File: config.mk
export PLATFORM = ihp-sg13g2
export DESIGN_NAME = risc_datapath
export DESIGN_NICKNAME = d
export VERILOG_FILES = /design/src/rtl/risc_datapath.sv
export SDC_FILE = /design/constraint.sdc
export NUM_CORES = 1
export LEC_CHECK = 0
export BUFFER_PORTS_ARGS = -buffer_cell sg13g2_buf_2
export CORE_MARGIN = 25
export CORE_UTILIZATION = 35
export CTS_CLUSTER_DIAMETER = 60
export DETAILED_ROUTE_END_ITERATION = 12
export GPL_TIMING_DRIVEN = 0
export MAX_ROUTING_LAYER = Metal4
export RECOVER_POWER = 50
export SLEW_MARGIN = 20
export SYNTH_ARGS = -nofsm -noshare
export SYNTH_HDL_FRONTEND = slang
export SYNTH_SLANG_ARGS = --single-unit
File: constraint.sdc
create_clock -name clk -period 1.33 [get_ports clk]
set_input_delay 0.0665 -clock clk [delete_from_list [all_inputs] [get_ports clk]]
set_output_delay 0.0665 -clock clk [all_outputs]
set_load 0.01 [all_outputs]
File: src/rtl/risc_datapath.sv
// VeriRisc datapath: PC, IR, accumulator, ALU, address mux and memory-bus drive,
// plus the 3-bit phase counter that sequences the controller.
module risc_datapath #(
    parameter int DATA_W = 8,
    parameter int ADDR_W = 5
) (
    input  logic              clk,
    input  logic              rst,
    input  logic              sel,
    input  logic              rd,
    input  logic              ld_ir,
    input  logic              halt,
    input  logic              inc_pc,
    input  logic              ld_ac,
    input  logic              wr,
    input  logic              ld_pc,
    input  logic              data_e,
    input  logic [DATA_W-1:0] mem_data_in,
    output logic [ADDR_W-1:0] mem_addr,
    output logic [DATA_W-1:0] mem_data_out,
    output logic              mem_rd,
    output logic              mem_wr,
    output logic [2:0]        opcode,
    output logic              zero,
    output logic [2:0]        phase
);

    typedef enum logic [2:0] {
        OP_HLT = 3'd0,
        OP_SKZ = 3'd1,
        OP_ADD = 3'd2,
        OP_AND = 3'd3,
        OP_XOR = 3'd4,
        OP_LDA = 3'd5,
        OP_STO = 3'd6,
        OP_JMP = 3'd7
    } opcode_t;

    logic [ADDR_W-1:0] r_pc;
    logic [DATA_W-1:0] r_ir;
    logic [DATA_W-1:0] r_ac;
    logic [2:0]        r_phase;

    logic [2:0]        w_opcode;
    logic [ADDR_W-1:0] w_operand;
    logic [DATA_W-1:0] w_alu;

    assign w_opcode  = r_ir[DATA_W-1:ADDR_W];
    assign w_operand = r_ir[ADDR_W-1:0];

    // The ALU decodes the opcode already held in IR, so a simultaneous
    // ld_ir/ld_ac feeds the accumulator the result for the old instruction.
    always_comb begin
        w_alu = r_ac;
        case (w_opcode)
            OP_ADD:  w_alu = r_ac + mem_data_in;
            OP_AND:  w_alu = r_ac & mem_data_in;
            OP_XOR:  w_alu = r_ac ^ mem_data_in;
            OP_LDA:  w_alu = mem_data_in;
            default: w_alu = r_ac;
        endcase
    end

    always_ff @(posedge clk) begin
        if (!rst) begin
            r_pc    <= '0;
            r_ir    <= '0;
            r_ac    <= '0;
            r_phase <= '0;
        end else begin
            if (!halt) begin
                r_phase <= r_phase + 3'd1;
            end
            // A jump outranks the sequential increment.
            if (ld_pc) begin
                r_pc <= w_operand;
            end else if (inc_pc) begin
                r_pc <= r_pc + ADDR_W'(1);
            end
            if (ld_ir) begin
                r_ir <= mem_data_in;
            end
            if (ld_ac) begin
                r_ac <= w_alu;
            end
        end
    end

    assign mem_addr     = sel ? r_pc : w_operand;
    assign mem_data_out = data_e ? r_ac : '0;
    assign mem_rd       = rd;
    assign mem_wr       = wr;
    assign opcode       = w_opcode;
    assign zero         = (r_ac == '0);
    assign phase        = r_phase;

endmodule

=== Word level (Yosys, flattened, before mapping) ===
Cells that the tools add are included.
Widths: inputs -> output; s select.

* Flip-flop bits (word level): 24
* Bits in latches: 0
* Memory bits (writable): 0
* Bits in read-only memories: 0
* Bits of input ports: 19
* Memories kept: 0

* $add $sub $neg: 3
* Multiply operators: 0
* Divide/modulo/power cells: 0
* Magnitude comparators: 0
* Equality and inequality tests: 4
* Shifts and indexed selects: 0
* Multiplexer cells: 5
* Bitwise operators: 2
* Reductions and logical operators: 4

{| class="wikitable"
|+ Operators by type and width
! operator !! number
|-
| $pmux 8 s4 || 1
|-
| $mux 5 || 3
|-
| $add 8x8->8 || 1
|-
| $and 8x8->8 || 1
|-
| $logic_not 8->1 || 1
|-
| $mux 8 || 1
|-
| $xor 8x8->8 || 1
|-
| $eq 3x2->1 const B || 2
|-
| $eq 3x3->1 const B || 2
|-
| $add 5x1->5 const B || 1
|-
| $reduce_bool 4->1 || 1
|-
| $add 3x1->3 const B || 1
|-
| $reduce_and 2->1 || 1
|-
| $reduce_bool 2->1 || 1
|}

=== Longest topological paths before layout ===
Gate-level depths: netlist of the first run.

* Depth in word-level cells: 3
* Depth in mapped cells: 6

=== Worst setup path before layout of the first run ===
Ideal clock, no wire load.

* Path type: register -> register
* Start: register r_ac[0]
* End: register r_ac[6]
* Library setup time: 119 ps
* Arrival: 1,039 ps
* Slack: 172 ps
* Stages on the path, launching flop included: 7
* Clock period less this slack: 1,158 ps
* Cells stage by stage: dfrbpq_1 -> buf_8 -> nand3_1 -> a221oi_1 -> nor3_1 -> or4_1 -> nand3_1

* Word-level cells in the longest chain between the ends: 2

{| class="wikitable"
|+ Ends and longest elaborated chain
! what !! line !! RTL
|-
| start, declared || 41 || <nowiki>logic [DATA_W-1:0] r_ac;</nowiki>
|-
| start signal, assigned || 84 || <nowiki>r_ac <= w_alu;</nowiki>
|-
| $add 8x8->8 || 56 || <nowiki>OP_ADD: w_alu = r_ac + mem_data_in;</nowiki>
|-
| $pmux 8 s4 || 55 || <nowiki>case (w_opcode)</nowiki>
|}

Every way passes these cells.
A chain may end at the register's enable or synchronous reset.

=== Worst setup path in the final report of the first run ===
* Start: register r_ac[0]
* End: register r_ac[7]

Same word-level chain as after synthesis.

==> impl_metrics.json, run 1 <==
{
  "cp.required_ps": 1410,
  "fanout_violations": 0,
  "tns_ps": 0,
  "crit_type": "reg -> reg",
  "worst_slew_pin_slew_ps": 219,
  "peakVddDrop_v": 0.00289,
  "path_cells": "buf_8 > buf_2 > a21oi_2 > a221oi_1 > buf_2 > a221oi_1 > a21o_1 > nand3_1",
  "start_util": 0.359,
  "totalWireLength_um": 7920,
  "cts_buffer_depth": 2,
  "place_congestion": 0.669,
  "grt_overflow_total": 0,
  "critPathArrivalTime_ps": 1350,
  "hpwl_um": 6390,
  "crit_buf_inv": 3,
  "cts_tree": "done",
  "die_w_um": 150,
  "cp-start-kind": "flop",
  "dp.cells": 337,
  "die_area_mm2": 0.0224,
  "grt_use_metal2": 0.117,
  "synth_cell_types": 26,
  "drive_gt1_frac": 0.101,
  "n_antenna_cell": 0,
  "syn_to_final_growth_pct": 20.1,
  "firstDrtPassIters": 4,
  "power.density_mw_per_mm2": 424,
  "min_period_ps": 1270,
  "hold_start": "mem_data_in[7]",
  "num_rows": 26,
  "outcome": "finished clean",
  "end_kind": "flop",
  "timing.slew.headroom": 0.913,
  "drt_iter0_markers": 134,
  "place_ws_ps": -241,
  "whs_ps": 80.2,
  "synthFlopType": "dfrbpq_1",
  "synth_top_area_share": 0.337,
  "avgSynthCellArea_um2": 13.2,
  "viasPerCell": 5.70,
  "setup-violations-final": 0,
  "hold_path.class": "in -> reg",
  "htree_levels": 2,
  "vias": 1985,
  "worst_path_max_delay_cell": "a221oi_1",
  "cp_max_fo": 8,
  "synth_cells": 264,
  "grt_util_metal3": 0.0817,
  "ys_seq_elements": 24,
  "instances_no_fill": 348,
  "clockRootBuffer": "buf_4",
  "clock_latency_ps": 190,
  "grt_max_degree": 9,
  "fmax_mhz": 789,
  "utilization": 0.431,
  "core-area_mm2": 0.00972,
  "critPathMaxStageDelay_ps": 200,
  "synth.area.top_cells": "dfrbpq_1, o21ai_1, nand2b_1",
  "final_common_cell": "buf_1",
  "ios": 41,
  "tapCellCount": 0,
  "synth_top_area_cell": "dfrbpq_1",
  "slew_violations": 0,
  "worst_slack_ps": 62.1,
  "busiest_layer": "Metal2",
  "p_int_mw": 1.36,
  "final-hold-violation-count": 0,
  "clock_sinks": 24,
  "port_buffers": 35,
  "clockPowerShare": 0.170,
  "groute.usage.overall": 0.0686,
  "holdBufCountCts": 0,
  "grt_pass1_vias": 1961,
  "antenna_found_initial": 0,
  "metal4_usage": 0.00293,
  "ys_warn_count": 1,
  "synth_seq_area_share": 0.337,
  "fin_crit_sh": 0.953,
  "critical-path-top-delay-family": "compound AO/OA/AOI/OAI gates",
  "numCtsBuffers": 5,
  "leakage_nw": 357,
  "mappedNetlistArea_mm2": 0.00349,
  "fin_nets": 369,
  "r2r_start": "r_ac[0]",
  "switching_power_mw": 0.416,
  "final_cell_mix": "buf_1, o21ai_1, buf_2, nand2_1",
  "comb_power_share": 0.226,
  "path_clk_slew_ps": 50,
  "postRouteAntennaNets": 0,
  "grt_pass1_wl_um": 12400,
  "seqPwrFrac": 0.604,
  "grt_setup_unrepaired": "true",
  "wl_per_cell_um": 22.8,
  "die_h_um": 150,
  "startpoint": "r_ac[0]",
  "drv_cap": 0,
  "drcViolationCount": 0,
  "power_switching_share": 0.235,
  "clock_skew_ps": 6.89
}
area by class of cell:
cell class,instances,area [µm²]
Inverter,7,38.1
Tie cell,24,174
Fill cell,644,5530
Multi-Input combinational cell,211,2100
Timing Repair Buffer,56,452
Sequential cell,24,1180
Buffer,21,172
Clock buffer,5,72.6
what timing repair did:
item | 4_1_cts | 5_1_grt
cloned | 0 | 0
setup buffers | 1 | 5
pin swaps | 1 | 4
endpoints found under the setup margin | 5 | 5
resized for setup | 1 | 5
cells in the mapped netlist, drive strengths merged (5+ instances only):
master	count
mux2	7
dfrbpq	24
nor2b	5
o21ai	28
xnor2	12
inv	7
a21oi	23
xor2	6
and2	15
buf	21
a221oi	9
nor2	22
nand2	27
nand3	5
nand2b	25
nor4	5
layer usage:
layer,wire (µm),vias to the layer above,part of all wire
Metal2,3890,866,0.49
Metal5,0,-,0
Metal3,3730,55,0.47
Metal4,301,0,0.038
Metal1,-,1064,-
worst paths after layout:
kind         slack (ps)  depth (start not counted)       end
min reg2reg         310                          2  phase[0]
min                  80                          3   r_ir[7]
max reg2reg          60                          8   r_ac[7]
max                  60                          8   r_ac[7]
power groups by stage:
stage	Combinational [mW]	Clock, mW	Sequential (mW)
2_1_floorplan	0.265	0	1.07
3_3_place_gp	0.378	0	1.08
3_5_place_dp	0.398	0	1.09
4_1_cts	0.402	0.315	1.07
5_1_grt	0.448	0.343	1.08
6_report	0.401	0.301	1.07
sequential cells by signal, summed over array words and instances (netlist names):
signal and cells:
r_pc 5, phase 3, r_ir 8, r_ac 8
metrics by stage:
| stage | total power [mW] | instance area [µm²] |
|---|---|---|
| 3_5_place_dp | 1.48 | 4080 |
| 6_report | 1.77 | 4190 |
| 5_1_grt | 1.87 | 4190 |
| 3_3_place_gp | 1.46 | 3970 |
| 4_1_cts | 1.79 | 4170 |
| 2_1_floorplan | 1.34 | 3650 |
worst register-to-register path: stages (launching register included):
cell and delay, ps:
dfrbpq_1 190, buf_8 80, buf_2 110, a21oi_2 110, a221oi_1 110, buf_2 130
a221oi_1 200, a21o_1 160, nand3_1 70
logic make-up after synthesis:
kind of cell,synth area share
xor+xnor,0.0750
simple gates,0.292
other cells,0.00208
buf+inv,0.0604
mux,0.0364
compound gates,0.197
flops,0.337
No activity file was read; power rests on OpenSTA's default activity.
==> run 2: changes to the inputs <==
==> constraint.sdc (replaced) <==
create_clock -name clk -period 1.33 [get_ports clk]
set_input_delay 0.0665 -clock clk [delete_from_list [all_inputs] [get_ports clk]]
set_output_delay 0.0665 -clock clk [all_outputs]
set_load 0.1 [all_outputs]
==> impl_metrics.json, run 2 (same netlist as run 1, synthesis figures left out) <==
{
  "n_antenna_cell": 0,
  "final_common_cell": "buf_1",
  "hpwl_um": 6390,
  "cts_tree": "done",
  "grt_pass1_wl_um": 12400,
  "worst_path_max_delay_cell": "a221oi_1",
  "totalWireLength_um": 7930,
  "clock_latency_ps": 190,
  "die_w_um": 150,
  "fanout_violations": 0,
  "timing.slew.headroom": 0.827,
  "postRouteAntennaNets": 0,
  "core-area_mm2": 0.00972,
  "clock_sinks": 24,
  "drv_cap": 0,
  "drt_iter0_markers": 140,
  "fmax_mhz": 789,
  "hold_path.class": "in -> reg",
  "grt_max_degree": 9,
  "min_period_ps": 1270,
  "grt_setup_unrepaired": "true",
  "metal2_length_um": 3920,
  "total_power_mw": 1.93,
  "path_cells": "buf_8 > buf_2 > a21oi_2 > a221oi_1 > buf_2 > a221oi_1 > a21o_1 > nand3_1",
  "ios": 41,
  "fin_nets": 369,
  "syn_to_final_growth_pct": 20.2,
  "peakVddDrop_v": 0.00349,
  "grt_use_metal2": 0.117,
  "htree_levels": 2,
  "end_kind": "flop",
  "drive_gt1_frac": 0.106,
  "tns_ps": 0,
  "critPathArrivalTime_ps": 1350,
  "path_clk_slew_ps": 50,
  "drcViolationCount": 0,
  "grt_util_metal3": 0.0817,
  "wl_per_cell_um": 22.8,
  "wl_metal3_um": 3720,
  "cp_max_fo": 8,
  "grt_pass1_vias": 1961,
  "crit_buf_inv": 3,
  "critical-path-top-delay-family": "compound AO/OA/AOI/OAI gates",
  "slew_violations": 0,
  "metal4_usage": 0.00293,
  "outcome": "finished clean",
  "cts_buffer_depth": 2,
  "tapCellCount": 0,
  "crit_type": "reg -> reg",
  "worst_slew_pin_slew_ps": 434,
  "final_cell_mix": "buf_1, buf_2, o21ai_1",
  "cp.required_ps": 1410,
  "firstDrtPassIters": 4,
  "die_area_mm2": 0.0224,
  "viasPerCell": 5.73,
  "fillers": 644,
  "port_buffers": 35,
  "die_h_um": 150,
  "seqCellArea_mm2": 0.00118,
  "start_util": 0.359,
  "whs_ps": 80.7,
  "antenna_found_initial": 0,
  "place_congestion": 0.669,
  "numCtsBuffers": 5,
  "power.density_mw_per_mm2": 460,
  "setup-violations-final": 0,
  "grt_overflow_total": 0,
  "final-hold-violation-count": 0,
  "reg.largest.list": "r_ac x8, r_ir x8, r_pc x5",
  "clockRootBuffer": "buf_4",
  "cp-start-kind": "flop",
  "fin_crit_sh": 0.953,
  "busiest_layer": "Metal2",
  "num_rows": 26,
  "vias": 1995,
  "leakage_nw": 356,
  "multiInputGateArea_mm2": 0.00210,
  "groute.usage.overall": 0.0686,
  "wl_metal4_um": 280,
  "critPathMaxStageDelay_ps": 200,
  "utilization": 0.431,
  "clock_skew_ps": 6.89
}
[run 2: cell types whose count changed in the layout (fill, tap and decap cells not counted)]
cell	change
buf_1	-2
buf_2	+2
[run 2: path summary, 6_finish.rpt]
check,from,to,slack (ps),cells after the start
max,r_ac[0],r_ac[7],60,8
min,mem_data_in[7],r_ir[7],80,3
max reg2reg,r_ac[0],r_ac[7],60,8
min reg2reg,phase[0],phase[0],310,2
[run 2: power breakdown]
| part | internal, mW | switching (mW) |
|---|---|---|
| sequential | 1.04 | 0.0340 |
| combinational | 0.183 | 0.374 |
| clock | 0.139 | 0.162 |
| total | 1.36 | 0.569 |
[run 2: timing repair]
action                     in CTS  in global routing
setup endpoints to repair       5                  5
pin swaps                       1                  4
setup buffers                   1                  5
hold buffers                    0                  0
resized for setup               1                  5
[run 2: stage by stage]
step	setup slack (ps)	cells	cell area, µm²
finish	62.2	348	4190
global route	-58.4	348	4190
CTS	1.23	343	4170
detailed placement	-241	337	4080
global placement	-56.6	322	3970
floorplan	172	287	3650
[run 2: cell type report]
type                    instances  area share
inverters                       7     0.00909
multi-input cells             211       0.502
plain buffers                  21      0.0411
clock buffers                   5      0.0173
tie cells                      24      0.0416
repair buffers                 56       0.109
flip-flops and latches         24       0.281
[run 2: worst register-to-register path: cells and delay by family (launching register included)]
family	cells	stage delay, ps
compound gates	4	580
buf+inv	3	320
flops	1	190
simple gates	1	70
[run 2: routing by layer]
metal   share of wire  up-vias
Metal5              0        -
Metal4          0.035        0
Metal3           0.47       59
Metal2           0.49      872
Metal1              -     1064
==> run 3: changes to the inputs <==
- CELL_PAD_IN_SITES_DETAIL_PLACEMENT: unset -> 0
- CELL_PAD_IN_SITES_GLOBAL_PLACEMENT: unset -> 1
- PLACE_DENSITY_LB_ADDON: unset -> 0.1
- SLEW_MARGIN: 20 -> unset
==> impl_metrics.json, run 3 (same netlist as run 1, synthesis figures left out) <==
{
  "outcome": "finished clean",
  "cts_buffer_depth": 2,
  "tapCellCount": 0,
  "r2r_start": "r_ac[2]",
  "cp.required_ps": 1410,
  "worst_path_max_delay_cell": "a221oi_1",
  "start_util": 0.359,
  "drv_cap": 0,
  "leakage_nw": 347,
  "hold_start": "mem_data_in[3]",
  "hold_path.class": "in -> reg",
  "fanout_violations": 0,
  "end_kind": "flop",
  "clockRootBuffer": "buf_4",
  "final_cell_mix": "buf_1, o21ai_1, nand2_1",
  "reg.largest.list": "r_ac x8, r_ir x8, r_pc x5",
  "tns_ps": 0,
  "drive_gt1_frac": 0.0986,
  "critical-path-top-delay-family": "compound AO/OA/AOI/OAI gates",
  "hold_path_end": "r_ir[3]",
  "htree_levels": 2,
  "die_w_um": 150,
  "worst_slew_pin_slew_ps": 436,
  "critPathMaxStageDelay_ps": 220,
  "ios": 41,
  "wl_metal3_um": 3810,
  "total_power_mw": 1.94,
  "clock_latency_ps": 200,
  "drt_iter0_markers": 138,
  "seqCellArea_mm2": 0.00118,
  "grt_pass1_vias": 2082,
  "numCtsBuffers": 5,
  "peakVddDrop_v": 0.00692,
  "grt_pass1_wl_um": 13300,
  "critPathArrivalTime_ps": 1310,
  "firstDrtPassIters": 4,
  "vias": 2023,
  "crit_buf_inv": 3,
  "metal2_length_um": 4390,
  "wl_per_cell_um": 23.8,
  "cp-start-kind": "flop",
  "utilization": 0.437,
  "final-hold-violation-count": 0,
  "grt_max_degree": 9,
  "num_rows": 26,
  "hpwl_um": 6620,
  "viasPerCell": 5.70,
  "timing.slew.headroom": 0.826,
  "place_congestion": 0.624,
  "path_clk_slew_ps": 50,
  "reg2reg_to": "r_ac[7]",
  "fillers": 667,
  "core-area_mm2": 0.00972,
  "r2r_slack_ps": 100,
  "postRouteAntennaNets": 0,
  "fin_crit_sh": 0.923,
  "totalWireLength_um": 8460,
  "fin_nets": 376,
  "multiInputGateArea_mm2": 0.00210,
  "antenna_found_initial": 0,
  "drcViolationCount": 0,
  "final_common_cell": "buf_1",
  "crit_type": "reg -> reg",
  "syn_to_final_growth_pct": 21.8,
  "power.density_mw_per_mm2": 457,
  "fmax_mhz": 815,
  "holdPathStages": 3,
  "reg2regPathDepth": 8,
  "grt_setup_unrepaired": "false",
  "clock_skew_ps": 5.25,
  "setup-violations-final": 0,
  "cp_max_fo": 8,
  "die_h_um": 150,
  "wl_metal4_um": 259,
  "n_antenna_cell": 0,
  "port_buffers": 35,
  "die_area_mm2": 0.0224,
  "path_cells": "buf_2 > buf_4 > a21oi_2 > a221oi_1 > buf_2 > a221oi_1 > a21o_1 > nand3_1",
  "min_period_ps": 1230,
  "groute.usage.overall": 0.0744,
  "clock_sinks": 24,
  "slew_violations": 0,
  "cts_tree": "done",
  "grt_overflow_total": 0
}
## run 3: area by class of cell
class,instances,area share
Multi-Input combinational cell,211,0.496
Sequential cell,24,0.277
Timing Repair Buffer,64,0.125
Tie cell,24,0.0410
Buffer,20,0.0351
Clock buffer,5,0.0171
Inverter,7,0.00898
## run 3: layer usage
layer	vias to the layer above	share of wire	global-route usage
Metal5	-	0	-
Metal2	900	0.52	0.133
Metal3	47	0.45	0.0868
Metal4	0	0.031	0
Metal1	1076	-	-
## run 3: stage by stage
stage	hold WS, ps	std cells	worst slack (ps)	cell area, µm²
after floorplan	154	287	172	3650
after global placement	285	322	-120	3970
after detailed placement	280	337	-266	4080
after CTS	67.8	348	2.40	4210
after global routing	71.3	355	8.71	4240
final	68.9	355	102	4240
## run 3: report_power, final
group	switching [mW]	internal, mW	total [mW]
Clock	0.163	0.139	0.303
Combinational	0.379	0.185	0.564
Sequential	0.0332	1.04	1.07
Total	0.576	1.36	1.94
## run 3: worst max-delay path by stage
stage	from	endpoint	slack, ps	depth (start not counted)
floorplan	r_ac[0]	r_ac[6]	170	6
global placement	r_ac[0]	r_ac[7]	-120	6
finish	r_ac[2]	r_ac[7]	100	8
detailed placement	r_ac[0]	r_ac[7]	-270	7
CTS	r_ir[7]	r_ac[4]	2	6
global route	r_ac[5]	zero	9	5
## run 3: worst reg2reg max path, stage by stage (launching register included)
cell	delay, ps
dfrbpq_1	180
buf_2	80
buf_4	100
a21oi_2	70
a221oi_1	90
buf_2	140
a221oi_1	220
a21o_1	160
nand3_1	70
## run 3: what timing repair did
item	CTS	global route
resized for setup	2	8
hold buffers	0	0
endpoints found under the hold margin	0	0
endpoints found under the setup margin	5	7
setup buffers	6	8
pin swaps	2	8
